$ cat config.mk
export PLATFORM = asap7
export DESIGN_NAME = dist_xbar_hs
export DESIGN_NICKNAME = d
export VERILOG_FILES = /design/src/rtl/dist_xbar_hs.sv
export SDC_FILE = /design/constraint.sdc
export NUM_CORES = 1
export LEC_CHECK = 0
export ABC_AREA = 0
export BUFFER_PORTS_ARGS = -buffer_cell BUFx4_ASAP7_75t_R
export CORE_MARGIN = 1.2
export CORE_UTILIZATION = 30
export CORNER = TC
export CTS_BUF_LIST = BUFx4_ASAP7_75t_R
export CTS_CLUSTER_DIAMETER = 10
export DETAILED_ROUTE_END_ITERATION = 8
export GPL_TIMING_DRIVEN = 0
export PLACE_DENSITY_LB_ADDON = 0.15
export SLEW_MARGIN = 20
export SYNTH_ARGS = -nofsm -noshare
export SYNTH_HDL_FRONTEND = slang
export SYNTH_SLANG_ARGS = --single-unit
export TNS_END_PERCENT = 30
$ cat constraint.sdc
# times in ps, capacitances in fF
create_clock -name clk -period 272 [get_ports clk]
set_clock_uncertainty 5 [all_clocks]
set_input_delay 13.6 -clock clk [delete_from_list [all_inputs] [get_ports clk]]
set_output_delay 13.6 -clock clk [all_outputs]
set_load 1 [all_outputs]
$ cat src/rtl/dist_xbar_hs.sv
// Distribution crossbar: routes input-bus elements to per-PE lanes through a
// show-ahead output queue with valid/ready handshakes on both sides.
module dist_xbar_hs #(
  parameter int DATA_TYPE  = 16,
  parameter int NUM_PES    = 4,
  parameter int INPUT_BW   = 4,
  parameter int LOG2_IN    = 2,
  parameter int FIFO_DEPTH = 4,
  parameter int CNT_W      = 16
) (
  input  logic                          clk,
  input  logic                          rst,
  input  logic                          i_valid,
  output logic                          o_ready,
  input  logic [INPUT_BW*DATA_TYPE-1:0] i_data_bus,
  input  logic [NUM_PES*LOG2_IN-1:0]    i_mux_bus,
  input  logic [NUM_PES-1:0]            i_en_mask,
  input  logic                          i_clr,
  output logic                          o_valid,
  input  logic                          i_ready,
  output logic [NUM_PES*DATA_TYPE-1:0]  o_dist_bus,
  output logic [NUM_PES-1:0]            o_mask,
  output logic                          o_sel_err,
  output logic [CNT_W-1:0]              o_xfer_cnt
);

  localparam int PW = (FIFO_DEPTH > 1) ? $clog2(FIFO_DEPTH) : 1;
  localparam int OW = PW + 1;
  localparam int LW = NUM_PES * DATA_TYPE;

  logic [PW-1:0]      r_wr_ptr;
  logic [PW-1:0]      r_rd_ptr;
  logic [OW-1:0]      r_occ;
  logic               r_ready;
  logic               r_valid;
  logic               r_sel_err;
  logic [CNT_W-1:0]   r_xfer_cnt;
  logic [LW-1:0]      r_mem_data [FIFO_DEPTH];
  logic [NUM_PES-1:0] r_mem_mask [FIFO_DEPTH];

  logic               w_push;
  logic               w_pop;
  logic [LW-1:0]      w_lanes;
  logic [NUM_PES-1:0] w_hit;
  logic               w_err;
  logic [OW-1:0]      w_occ_nxt;

  // A lane with no matching in-range select stays zero; enabled lanes without
  // a hit are exactly the out-of-range selects that raise the error.
  always_comb begin
    w_lanes = '0;
    w_hit   = '0;
    for (int unsigned i = 0; i < NUM_PES; i++) begin
      for (int unsigned k = 0; k < INPUT_BW; k++) begin
        if (i_en_mask[i] && (i_mux_bus[i*LOG2_IN +: LOG2_IN] == LOG2_IN'(k))) begin
          w_lanes[i*DATA_TYPE +: DATA_TYPE] = i_data_bus[k*DATA_TYPE +: DATA_TYPE];
          w_hit[i] = 1'b1;
        end
      end
    end
    w_err = |(i_en_mask & ~w_hit);
  end

  assign w_push    = i_valid && r_ready;
  assign w_pop     = r_valid && i_ready;
  assign w_occ_nxt = r_occ + OW'(w_push) - OW'(w_pop);

  always_ff @(posedge clk or negedge rst) begin
    if (!rst) begin
      r_wr_ptr   <= '0;
      r_rd_ptr   <= '0;
      r_occ      <= '0;
      r_ready    <= 1'b0;
      r_valid    <= 1'b0;
      r_sel_err  <= 1'b0;
      r_xfer_cnt <= '0;
    end else begin
      if (w_push) r_wr_ptr <= r_wr_ptr + 1'b1;
      if (w_pop)  r_rd_ptr <= r_rd_ptr + 1'b1;
      r_occ   <= w_occ_nxt;
      r_ready <= (w_occ_nxt < OW'(FIFO_DEPTH));
      r_valid <= (w_occ_nxt != '0);
      if (i_clr) begin
        r_sel_err  <= 1'b0;
        r_xfer_cnt <= '0;
      end else begin
        if (w_push && w_err) r_sel_err  <= 1'b1;
        if (w_pop)           r_xfer_cnt <= r_xfer_cnt + 1'b1;
      end
    end
  end

  // Storage needs no reset: entries are only visible through r_valid.
  always_ff @(posedge clk) begin
    if (w_push) begin
      r_mem_data[r_wr_ptr] <= w_lanes;
      r_mem_mask[r_wr_ptr] <= i_en_mask;
    end
  end

  assign o_ready    = r_ready;
  assign o_valid    = r_valid;
  assign o_dist_bus = r_valid ? r_mem_data[r_rd_ptr] : '0;
  assign o_mask     = r_valid ? r_mem_mask[r_rd_ptr] : '0;
  assign o_sel_err  = r_sel_err;
  assign o_xfer_cnt = r_xfer_cnt;

endmodule

Word level (Yosys, flattened, before mapping):

Memory sizes are Yosys's and may differ from the RTL's.
Index checks and enable logic that the tools add are counted.
W data, S select, Z words.

* memories kept: 2
* word-level logic and storage cells: 96
* memory bits (read-only): 0
* memory bits (writable): 272
* bits in registers: 26
* latch bits: 0

Memories
* r_mem_data: depth 4, width 64, read ports 1, clocked after Yosys merged registers in 0, write ports 1, line 38 `logic [LW-1:0] r_mem_data [FIFO_DEPTH];`
* r_mem_mask: depth 4, width 4, read ports 1, clocked after Yosys merged registers in 0, write ports 1, line 39 `logic [NUM_PES-1:0] r_mem_mask [FIFO_DEPTH];`

* reductions and logical operators: 27
* eq/ne operators: 12
* multipliers: 0
* add/sub/neg operators: 5
* muxes and demuxes: 40
* shifts and indexed selects: 0
* bitwise logic cells: 2
* magnitude comparators: 1
* divide/modulo/power cells: 0

Operators with widths (number)
* $mux W16: 18
* $mux W64: 1
* $mux W1: 20
* $logic_and A1 B1 Y1: 19
* $add A16 B1 Y16 const B: 1
* $eq A2 B2 Y1 const B: 8
* $eq A2 B1 Y1 const B: 4
* $logic_not A2 Y1: 4
* $add A2 B1 Y2 const B: 2
* $and A4 B4 Y4: 1
* $mux W4: 1
* $not A4 Y4: 1
* $reduce_bool A2 Y1: 2
* $reduce_or A4 Y1: 1
* $add A3 B1 Y3: 1
* $lt A3 B3 Y1 const B: 1
* $reduce_bool A3 Y1: 1
* $sub A3 B1 Y3: 1

Logic depth before layout (Yosys ltp):

Gate-level depths: netlist of run 1.

* word-level depth: 12
* mapped depth: 8
* depth with buffers taken out: 7

Worst setup path after synthesis of run 1:

Ideal clock, no wire load.

* kind: reg-to-reg
* from: register r_valid (netlist: o_valid)
* to: register r_valid (netlist: o_valid)
* data arrival time: 289.8 ps
* setup slack: -31.5 ps
* data required time: 258.3 ps
* buffers on the path: 0
* stages on the path, launching flop included: 8
* library setup time: 8.7 ps
* period minus slack after synthesis: 303.5 ps
* cells stage by stage: DFFASRHQNx1 -> INVx1 -> NAND2x1 -> XNOR2x2 -> AND2x2 -> FAx1 -> XNOR2x2 -> OR3x1

* longest elaborated chain between the ends: 3

RTL lines
* start: declaration: line 35 `logic r_valid;`
* start signal: assignment: line 82 `r_valid <= (w_occ_nxt != '0);`
* $logic_and A1 B1 Y1: line 65 `assign w_pop = r_valid && i_ready;`
* $sub A3 B1 Y3: line 66 `assign w_occ_nxt = r_occ + OW'(w_push) - OW'(w_pop);`
* via w_occ_nxt[2]: line 46 `logic [OW-1:0] w_occ_nxt;`
* $reduce_bool A3 Y1: line 82

The timed path passes the listed nets, and every way through them passes these cells.
A chain may end at the register's enable or synchronous reset.

Worst setup path in the final report of run 1:

* from: register r_rd_ptr[0]
* to: output o_dist_bus[37]

* longest elaborated chain between the ends: 2

RTL lines
* start: declaration: line 32 `logic [PW-1:0] r_rd_ptr;`
* start signal: assignment: line 79 `if (w_pop) r_rd_ptr <= r_rd_ptr + 1'b1;`
* $mem_v2 Z4 W64
* $mux W64: line 103 `assign o_dist_bus = r_valid ? r_mem_data[r_rd_ptr] : '0;`
* end: declaration: line 21 `output logic [NUM_PES*DATA_TYPE-1:0] o_dist_bus,`

Every way passes these cells.

==> results.ini, run 1 <==
[synthesis]
synthTopCellsByArea = DFFHQNx1, AO21x1, AND2x2, OA211x2, NAND2x1
yosys_warnings = 1
syn_inst = 1854
avgSynthCellArea_um2 = 0.122
synth.top_cell.area_share = 0.351
synth_cell_types = 35
synth-seq-area-share = 0.394
netlist_area_um2 = 226
yosysTopAreaCell = DFFHQNx1
synth-seq-cells = 298

[clock_tree]
clk_pin_slew_ps = 18
numCtsBuffers = 55
clk_path_buf_depth = 3
clock-sinks = 298
cts_max_level = 2
clk_latency_ps = 103
cts_root_buffer = BUFx4
cts_tree = built

[die]
io-pin-count = 168
core-area_um2 = 747
fp.dieH_um = 29.9
start_util = 0.303
die_x_um = 29.9
num_rows = 101
design.die.area_um2 = 892

[final_layout]
fillers = 3917
drive_gt1_frac = 0.464
area_delta_synth_final_pct = 27.8
final_nets = 2383
diodes = 0
final_area_um2 = 289
regArea_um2 = 89.2
multi_input_area_um2 = 119

[global_route]
grt_pass1_wl_um = 11500
grt_pass1_vias = 17258
grt_max_degree = 20
overflow = 0
grt_usage = 0.109

[placement]
placed_cell_area_um2 = 252
pre_cts_slack_ps = -88.5
portBuffers = 165
dp_hpwl_um = 5650
globalplace.congestion = 0.606

[timing]
fin_ws_ps = -99.6
relSlewSlack = 0.696
setup_viol_count_final = 99
fin_crit_ps = 372
rsz0062_at_grt = true
final_max_slew_viol_count = 0
period_share = 1.37
fmax_mhz = 2690
worst_slew_pin_slew_ps = 97.4
timing.final.hold_violations = 0

[drt]
vias_per_cell = 7.58
drc_errors = 0
routed_wl_um = 8350
ant_nets = 0
via_count = 19669
drtIter0Drc = 346
dr.pass1.iters = 4
route.detailed.wl_per_inst_um = 3.22

[setup_path]
critPathLaunchType = flip-flop
critPathCaptureType = output pin
path_max_fanout = 10
critPathKind = reg -> out
cp.arrival_ps = 353
crit_required_ps = 253

[power]
p_per_area_nw_per_um2 = 26800
power.share.sequential = 0.315
intPower_uw = 5210
clkPwrFrac = 0.139
power_frac_comb = 0.546
switching_power_uw = 2550
swShare = 0.329
p_leak_uw = 0.278
peakVddDrop_mv = 10.1

[outcome]
status = finished with violations
violations = negative setup slack

[min_path]
hold_class = in -> reg

[flow_run]
maxCapViolCount = 0

[cell usage in the layout (no fill, tap or decap), drive strengths merged, types with 26 or more instances in the layout]
cell / Yosys / layout
OA211: 139 / 139
NOR2: 133 / 133
AO21: 366 / 366
AO32: 44 / 44
BUF: 144 / 598
DFFHQN: 272 / 272
INV: 175 / 184
AND2: 228 / 228
DFFASRHQN: 26 / 26
NAND2: 144 / 144
TIEHI: 1 / 26
OA21: 69 / 69
[Yosys cell counts]
| cell type | n |
|---|---|
| AO22x1 | 14 |
| OR4x2 | 1 |
| TIEHIx1 | 1 |
| BUFx6f | 8 |
| DFFASRHQNx1 | 26 |
| DFFHQNx1 | 272 |
| OAI21x1 | 2 |
| OR2x2 | 6 |
| INVx2 | 1 |
| INVx1 | 174 |
| OR5x2 | 1 |
| FAx1 | 1 |
| AO32x1 | 44 |
| AND3x1 | 23 |
| AOI21x1 | 20 |
| OR5x1 | 1 |
| AO221x1 | 1 |
| AND2x4 | 1 |
| NOR2x1 | 133 |
| XOR2x2 | 1 |
| AOI221x1 | 2 |
| BUFx2 | 129 |
| OR4x1 | 6 |
| AO222x2 | 6 |
| OR3x1 | 11 |
| AO21x1 | 366 |
| OA21x2 | 69 |
| OA211x2 | 139 |
| NAND2x1 | 144 |
| XNOR2x1 | 1 |
| OR2x4 | 1 |
| OR3x2 | 1 |
| BUFx3 | 7 |
| XNOR2x2 | 14 |
| AND2x2 | 227 |
[layout make-up]
| class | instances | area share |
|---|---|---|
| Inverter | 175 | 0.0269 |
| Buffer | 143 | 0.0666 |
| Sequential cell | 298 | 0.308 |
| Tap cell | 253 | 0.0255 |
| Tie cell | 26 | 0.00393 |
| Timing Repair Buffer | 366 | 0.124 |
| Multi-Input combinational cell | 1236 | 0.411 |
| Clock inverter | 9 | 0.00187 |
| Clock buffer | 89 | 0.0314 |
[sequential cells by signal (all words and copies together) (netlist names)]
register and flops:
r_occ 3, o_sel_err 1, o_ready 1, r_wr_ptr 2, r_mem_mask 16, o_xfer_cnt 16
r_mem_data 256, o_valid 1, r_rd_ptr 2
[worst paths after layout]
check / startpoint / end / slack (ps) / cells after the start
worst min-delay path: i_data_bus[47] / r_mem_data[1][15] / 7 / 5
min in group asynchronous: rst / o_xfer_cnt[2] / 15 / 8
worst max register to register: o_valid / o_valid / -25 / 8
worst max-delay path: r_rd_ptr[0] / o_dist_bus[37] / -100 / 6
max in group asynchronous: rst / o_xfer_cnt[13] / 166 / 9
worst min register to register: r_mem_data[1][18] / r_mem_data[1][18] / 60 / 2
[metrics by stage]
stage | hold WS (ps) | TNS (ps) | total power [uW] | utilization | std cells
4_1_cts | 0.604 | -7892 | 7630 | 0.380 | 2577
5_1_grt | 0.308 | -8146 | 8020 | 0.387 | 2595
6_report | 7.33 | -6358 | 7760 | 0.387 | 2595
3_3_place_gp | 23.2 | -8095 | 5990 | 0.337 | 2297
2_1_floorplan | -12.6 | -11.8 | 5010 | - | 1879
3_5_place_dp | 23.3 | -8219 | 6010 | 0.337 | 2297
[per-layer routing]
layer  vias up  wire (um)  track usage
M1        7129          -            -
M2       11039       3280        0.247
M3        1263       4050        0.226
M4         238        705       0.0282
M5           0        318       0.0268
M6           0          0            0
M7           -          0            0
[cells by family after synthesis]
group           count (synthesis)  synth area share
compound gates                663             0.294
simple gates                  556             0.216
buf+inv                       319            0.0833
flops                         298             0.394
xor+xnor                       16            0.0114
fa+ha+maj                       1          0.000902
other cells                     1          0.000193
[power by group through the flow]
stage / Clock [uW] / Combinational (uW) / Sequential (uW)
6_report: 1080 / 4230 / 2450
5_1_grt: 1140 / 4410 / 2470
4_1_cts: 1090 / 4090 / 2440
3_5_place_dp: 0 / 3510 / 2500
3_3_place_gp: 0 / 3490 / 2500
2_1_floorplan: 0 / 2540 / 2470
[worst max-delay path, cell delays in order (launching register included)]
cell,delay (ps)
DFFASRHQNx1,61
BUFx6f,28
BUFx6f,27
BUFx4f,36
OA211x2,35
OA21x2,25
BUFx4,26
[timing repair]
action,4_1_cts,5_1_grt
gates resized for setup,277,94
gates cloned,14,4
setup endpoints to repair,321,312
hold buffers,154,3
endpoints found under the hold margin,298,3
setup buffers,14,13
pin swaps,10,22
Power figures use the tool's default switching activity.
==> inputs of run 2 (changes only) <==
--- a/config.mk
+++ b/config.mk
@@ -14,6 +14,7 @@
 export CTS_CLUSTER_DIAMETER = 10
 export DETAILED_ROUTE_END_ITERATION = 8
 export GPL_TIMING_DRIVEN = 0
+export MAX_ROUTING_LAYER = M5
 export PLACE_DENSITY_LB_ADDON = 0.15
 export SLEW_MARGIN = 20
 export SYNTH_ARGS = -nofsm -noshare
==> results.ini, run 2 (synthesis results as in run 1) <==
[outcome]
violations = negative setup slack
status = finished with violations

[clock_tree]
numCtsBuffers = 55  ; unchanged
clock-sinks = 298  ; unchanged
cts_tree = built
clk_pin_slew_ps = 17  ; about the same
clk_path_buf_depth = 3  ; unchanged
cts_root_buffer = BUFx4
cts_max_level = 2  ; unchanged
clk_latency_ps = 103  ; about the same

[timing]
hold_ws_ps = 9.57  ; +2.24 ps
fmax_mhz = 2680  ; -0.43%
fin_ws_ps = -101  ; -1.60 ps
rsz0062_at_grt = true
worst_slew_pin_slew_ps = 96.2  ; -1.27 ps
timing.final.hold_violations = 0  ; unchanged
final_max_slew_viol_count = 0  ; unchanged
setup_tns_ps = -6467  ; -109 ps
period_share = 1.37  ; +0.00590
relSlewSlack = 0.700  ; +0.00397
setup_viol_count_final = 100  ; +1.0%
fin_crit_ps = 373  ; +1.60 ps

[die]
fp.dieH_um = 29.9  ; unchanged
core-area_um2 = 747  ; unchanged
start_util = 0.303  ; unchanged
die_x_um = 29.9  ; unchanged
io-pin-count = 168  ; unchanged
num_rows = 101  ; unchanged
design.die.area_um2 = 892  ; unchanged

[flow_run]
maxCapViolCount = 0  ; unchanged

[power]
peakVddDrop_mv = 10.0  ; -0.19%
p_leak_uw = 0.280  ; +0.83%
p_per_area_nw_per_um2 = 26900  ; +0.14%

[drt]
drc_errors = 0  ; unchanged
routed_wl_um = 8360  ; about the same
route.detailed.wl_per_inst_um = 3.22  ; about the same
vias_per_cell = 7.51  ; -0.86%
ant_nets = 0  ; unchanged
via_count = 19523  ; -0.74%
dr.pass1.iters = 5  ; +1
drtIter0Drc = 460  ; +33%

[final_layout]
diodes = 0  ; unchanged
final_nets = 2386  ; +0.13%
layout_commonest_cell = AO21x1
drive_gt1_frac = 0.467  ; +0.00367
largest_register = r_mem_data
largest_register_ff_count = 256  ; unchanged
final_area_um2 = 291  ; +0.46%
final_cell_mix = AO21x1, DFFHQNx1, AND2x2, BUFx4, BUFx2
area_delta_synth_final_pct = 28.4

[setup_path]
critPathKind = reg -> out
cpMostUsedCell = BUFx12f
crit_chain = BUFx6f > BUFx12f > BUFx12f > NAND2x1 > OA211x2 > OA21x2 > BUFx4
critPathLaunchType = flip-flop
crit_required_ps = 253  ; about the same
cp_slowest_stage_delay_ps = 60  ; -2 ps
path_max_fanout = 8  ; -2
critPathCaptureType = output pin
cp.arrival_ps = 355  ; +2 ps
slowest_stage = DFFASRHQNx1

[global_route]
overflow = 0  ; unchanged
grt_max_degree = 20  ; unchanged
grt_pass1_wl_um = 11500  ; about the same
grt_usage = 0.141  ; +0.0329
grt_pass1_vias = 17260  ; +0.012%

[placement]
portBuffers = 165  ; unchanged
placed_cell_area_um2 = 252  ; unchanged
globalplace.congestion = 0.677  ; +12%
dp_hpwl_um = 5650  ; unchanged
pre_cts_slack_ps = -88.5  ; -0.0653 ps

[min_path]
hold_class = in -> reg

-- run 2: repair_timing --
action	in CTS	in global routing
pin swaps	10	34
endpoints found under the setup margin	321	317
cloned	14	5
gates resized for setup	279	112
setup buffers	14	14
hold buffers	154	4
hold endpoints to repair	298	4
-- run 2: worst paths after layout --
path | startpoint | to | slack, ps | depth (start not counted)
setup reg to reg | o_valid | o_valid | -24 | 8
hold / removal | i_data_bus[43] | r_mem_data[1][43] | 10 | 5
hold reg to reg | r_mem_mask[3][3] | r_mem_mask[3][3] | 60 | 2
max in group asynchronous | rst | o_xfer_cnt[13] | 164 | 9
min in group asynchronous | rst | o_xfer_cnt[2] | 15 | 8
setup / recovery | r_rd_ptr[0] | o_dist_bus[40] | -101 | 7
-- run 2: stage by stage --
step,util,total power (uW),instances
final,0.389,7810,2598
after global routing,0.389,8070,2598
after CTS,0.380,7630,2577
after detailed placement,0.337,6010,2297
after global placement,0.337,5990,2297
after floorplan,-,5010,1879
-- run 2: worst max-delay path: cells and delay by family, from the launching register on --
| kind | cells | cell delay, ps |
|---|---|---|
| buffers and inverters | 4 | 103 |
| AND/OR/NAND/NOR | 1 | 10 |
| AO/OA/AOI/OAI | 2 | 61 |
| flip-flops | 1 | 60 |
-- run 2: per-layer routing --
metal | track usage | wire, um | vias up
M1 | - | - | 7135
M2 | 0.247 | 3300 | 10919
M3 | 0.224 | 4050 | 1203
M4 | 0.0288 | 686 | 266
M5 | 0.0282 | 329 | 0
M6 | - | 0 | 0
M7 | - | 0 | -
-- run 2: power by group --
group	leakage [uW]	total (uW)	internal (uW)	switching [uW]
Sequential	0.0657	2450	2160	292
Combinational	0.203	4280	2500	1780
Clock	0.0111	1080	584	495
-- run 2: area by class of cell --
cell class              instances  area (um2)
well taps                     253        7.38
clock buffers                  89        9.08
multi-input cells            1236         119
fillers                      3903         456
plain buffers                 143        19.4
inverters                     175        7.77
repair buffers                369        36.7
tie cells                      26        1.14
flip-flops and latches        298        89.2
clock inverters                 9       0.539
==> inputs of run 3 (changes only) <==
--- a/config.mk
+++ b/config.mk
@@ -6,16 +6,15 @@
 export NUM_CORES = 1
 export LEC_CHECK = 0
 export ABC_AREA = 0
-export BUFFER_PORTS_ARGS = -buffer_cell BUFx4_ASAP7_75t_R
+export BUFFER_PORTS_ARGS = -buffer_cell BUFx2_ASAP7_75t_R
 export CORE_MARGIN = 1.2
 export CORE_UTILIZATION = 30
 export CORNER = TC
 export CTS_BUF_LIST = BUFx4_ASAP7_75t_R
 export CTS_CLUSTER_DIAMETER = 10
 export DETAILED_ROUTE_END_ITERATION = 8
-export GPL_TIMING_DRIVEN = 0
 export MAX_ROUTING_LAYER = M5
-export PLACE_DENSITY_LB_ADDON = 0.15
+export PLACE_DENSITY_LB_ADDON = 0.1
 export SLEW_MARGIN = 20
 export SYNTH_ARGS = -nofsm -noshare
 export SYNTH_HDL_FRONTEND = slang
==> results.ini, run 3 (synthesis results as in run 1) <==
[outcome]
status = finished with violations
violations = negative setup slack

[timing]
worst_slew_pin_slew_ps = 116  ; +20.2 ps
period_share = 1.36  ; -0.00765
fin_ws_ps = -99.1  ; +2.08 ps
setup_viol_count_final = 70  ; -30%
rsz0062_at_grt = true
final_max_slew_viol_count = 0  ; unchanged
relSlewSlack = 0.636  ; -0.0633
setup_tns_ps = -5867  ; +600 ps
fin_crit_ps = 371  ; -2.08 ps
timing.final.hold_violations = 0  ; unchanged
fmax_mhz = 2690  ; +0.56%

[final_layout]
final_area_um2 = 276  ; -5.1%
largest_register_ff_count = 256  ; unchanged
stdcell_count = 2572  ; -1.0%
largest_register = r_mem_data
layout_commonest_cell = AO21x1
area_delta_synth_final_pct = 21.9
regArea_um2 = 89.2  ; unchanged
drive_gt1_frac = 0.457  ; -0.0103
multi_input_area_um2 = 119  ; -0.57%
fillers = 3871  ; -0.82%
final_nets = 2359  ; -1.1%
final_cell_mix = AO21x1, BUFx2, DFFHQNx1, AND2x2, INVx1
utilization = 0.369  ; -0.0199
diodes = 0  ; unchanged

[die]
core-area_um2 = 747  ; unchanged
design.die.area_um2 = 892  ; unchanged
fp.dieH_um = 29.9  ; unchanged
num_rows = 101  ; unchanged
die_x_um = 29.9  ; unchanged
start_util = 0.303  ; unchanged
io-pin-count = 168  ; unchanged

[clock_tree]
cts_tree = built
clk_pin_slew_ps = 18  ; about the same
numCtsBuffers = 56  ; +1.8%
clock-sinks = 298  ; unchanged
clk_path_buf_depth = 3  ; unchanged
clk_latency_ps = 105  ; +2 ps
cts_max_level = 2  ; unchanged
cts_root_buffer = BUFx4

[drt]
vias_per_cell = 7.25  ; -3.6%
wl_m3_um = 3430  ; -15%
m2_length_um = 3120  ; -5.5%
drtIter0Drc = 395  ; -14%
via_count = 18641  ; -4.5%
routed_wl_um = 7400  ; -12%
route.detailed.wl_per_inst_um = 2.88  ; -11%
ant_nets = 0  ; unchanged
drc_errors = 0  ; unchanged
dr.pass1.iters = 4  ; -1
m4_length_um = 546  ; -20%

[power]
power_frac_comb = 0.502  ; -0.046
power.share.sequential = 0.347  ; +0.033
p_per_area_nw_per_um2 = 25400  ; -5.3%
swShare = 0.335  ; +0.00696
power.total_uw = 7010  ; -10%
p_leak_uw = 0.250  ; -11%
peakVddDrop_mv = 6.84  ; -32%
intPower_uw = 4660  ; -11%
switching_power_uw = 2350  ; -8.2%
clkPwrFrac = 0.151  ; +0.013

[min_path]
hold_start = i_data_bus[15]
hold_end = r_mem_data[1][47]
hold_path_depth = 5  ; unchanged
hold_class = in -> reg

[placement]
portBuffers = 167  ; +1.2%
globalplace.congestion = 0.647  ; -4.5%
dp_hpwl_um = 4970  ; -12%
placed_cell_area_um2 = 248  ; -1.6%
dp.cells = 2262  ; -1.5%

[setup_path]
cp_top_family = buffers and inverters
reg2reg_setup_slack_ps = -2  ; +22 ps
reg2reg_depth = 7  ; -1
crit_chain = BUFx6f > BUFx12f > NAND2x1 > OA211x2 > OA21x2 > BUFx2
critPathLaunchType = flip-flop
regToRegStartpoint = o_ready
worstSetupStartpoint = r_rd_ptr[0]
crit_required_ps = 253  ; about the same
crit_buf_inv = 3  ; -1
path_max_fanout = 31  ; +23
r2r_end = o_valid
worst-path-stages = 6  ; -1
cp.arrival_ps = 353  ; -2 ps
slowest_stage = DFFASRHQNx1
critPathCaptureType = output pin
cp_slowest_stage_delay_ps = 71  ; +11 ps
critPathKind = reg -> out

[flow_run]
maxCapViolCount = 0  ; unchanged

[global_route]
grt_pass1_vias = 16669  ; -3.4%
overflow = 0  ; unchanged
grt_pass1_wl_um = 10500  ; -8.6%
grt_usage = 0.125  ; -0.0160
grt_max_degree = 71  ; +250%

-- run 3: changes by cell type in the layout (fill, tap and decap cells not counted), sizes merged --
cell  change
INV      +10
BUF      -36
-- run 3: worst reg2reg max path: cells and delay by family, from the launching register on --
family | cells | stage delay, ps
XOR/XNOR | 2 | 82
AND/OR/NAND/NOR | 3 | 73
flip-flops | 1 | 70
adder cells (fa/ha/maj) | 1 | 22
buffers and inverters | 1 | 16
-- run 3: how the worst max path moves through the flow --
stage                     end
2_1_floorplan         o_valid
3_3_place_gp          o_valid
3_5_place_dp          o_valid
4_1_cts        o_dist_bus[30]
5_1_grt        o_dist_bus[28]
6_report       o_dist_bus[34]
-- run 3: repair_timing --
item / 4_1_cts / 5_1_grt
endpoints found under the hold margin: 311 / 7
endpoints found under the setup margin: 76 / 146
pin swaps: 11 / 15
hold buffers: 197 / 3
gates cloned: 1 / 3
gates resized for setup: 37 / 30
setup buffers: 5 / 1
-- run 3: metrics by stage --
step	hold slack (ps)	setup WS [ps]
5_1_grt	0.0768	-114
3_3_place_gp	22.5	-3.33
6_report	8.01	-99.1
3_5_place_dp	22.9	-4.13
4_1_cts	0.0331	-96.8
2_1_floorplan	-12.6	-7.62
-- run 3: final cells by class --
| class | count | area share |
|---|---|---|
| multi-input cells | 1236 | 0.430 |
| flip-flops and latches | 298 | 0.323 |
| repair buffers | 484 | 0.153 |
| clock buffers | 81 | 0.0300 |
| inverters | 175 | 0.0280 |
| well taps | 253 | 0.0268 |
| clock inverters | 19 | 0.00428 |
| tie cells | 26 | 0.00413 |
-- run 3: metal layers --
layer | track usage | part of all wire | up-vias
M4 | 0.0257 | 0.074 | 224
M5 | 0.0260 | 0.042 | 0
M6 | - | 0 | 0
M1 | - | - | 7082
M3 | 0.192 | 0.46 | 1006
M7 | - | 0 | -
M2 | 0.226 | 0.42 | 10329
-- run 3: power by group through the flow --
stage	clock, uW	sequential (uW)	combinational [uW]
after CTS	1080	2440	3480
final	1060	2440	3520
after global routing	1130	2460	3710
after floorplan	0	2470	2540
after detailed placement	0	2490	3300
after global placement	0	2490	3290
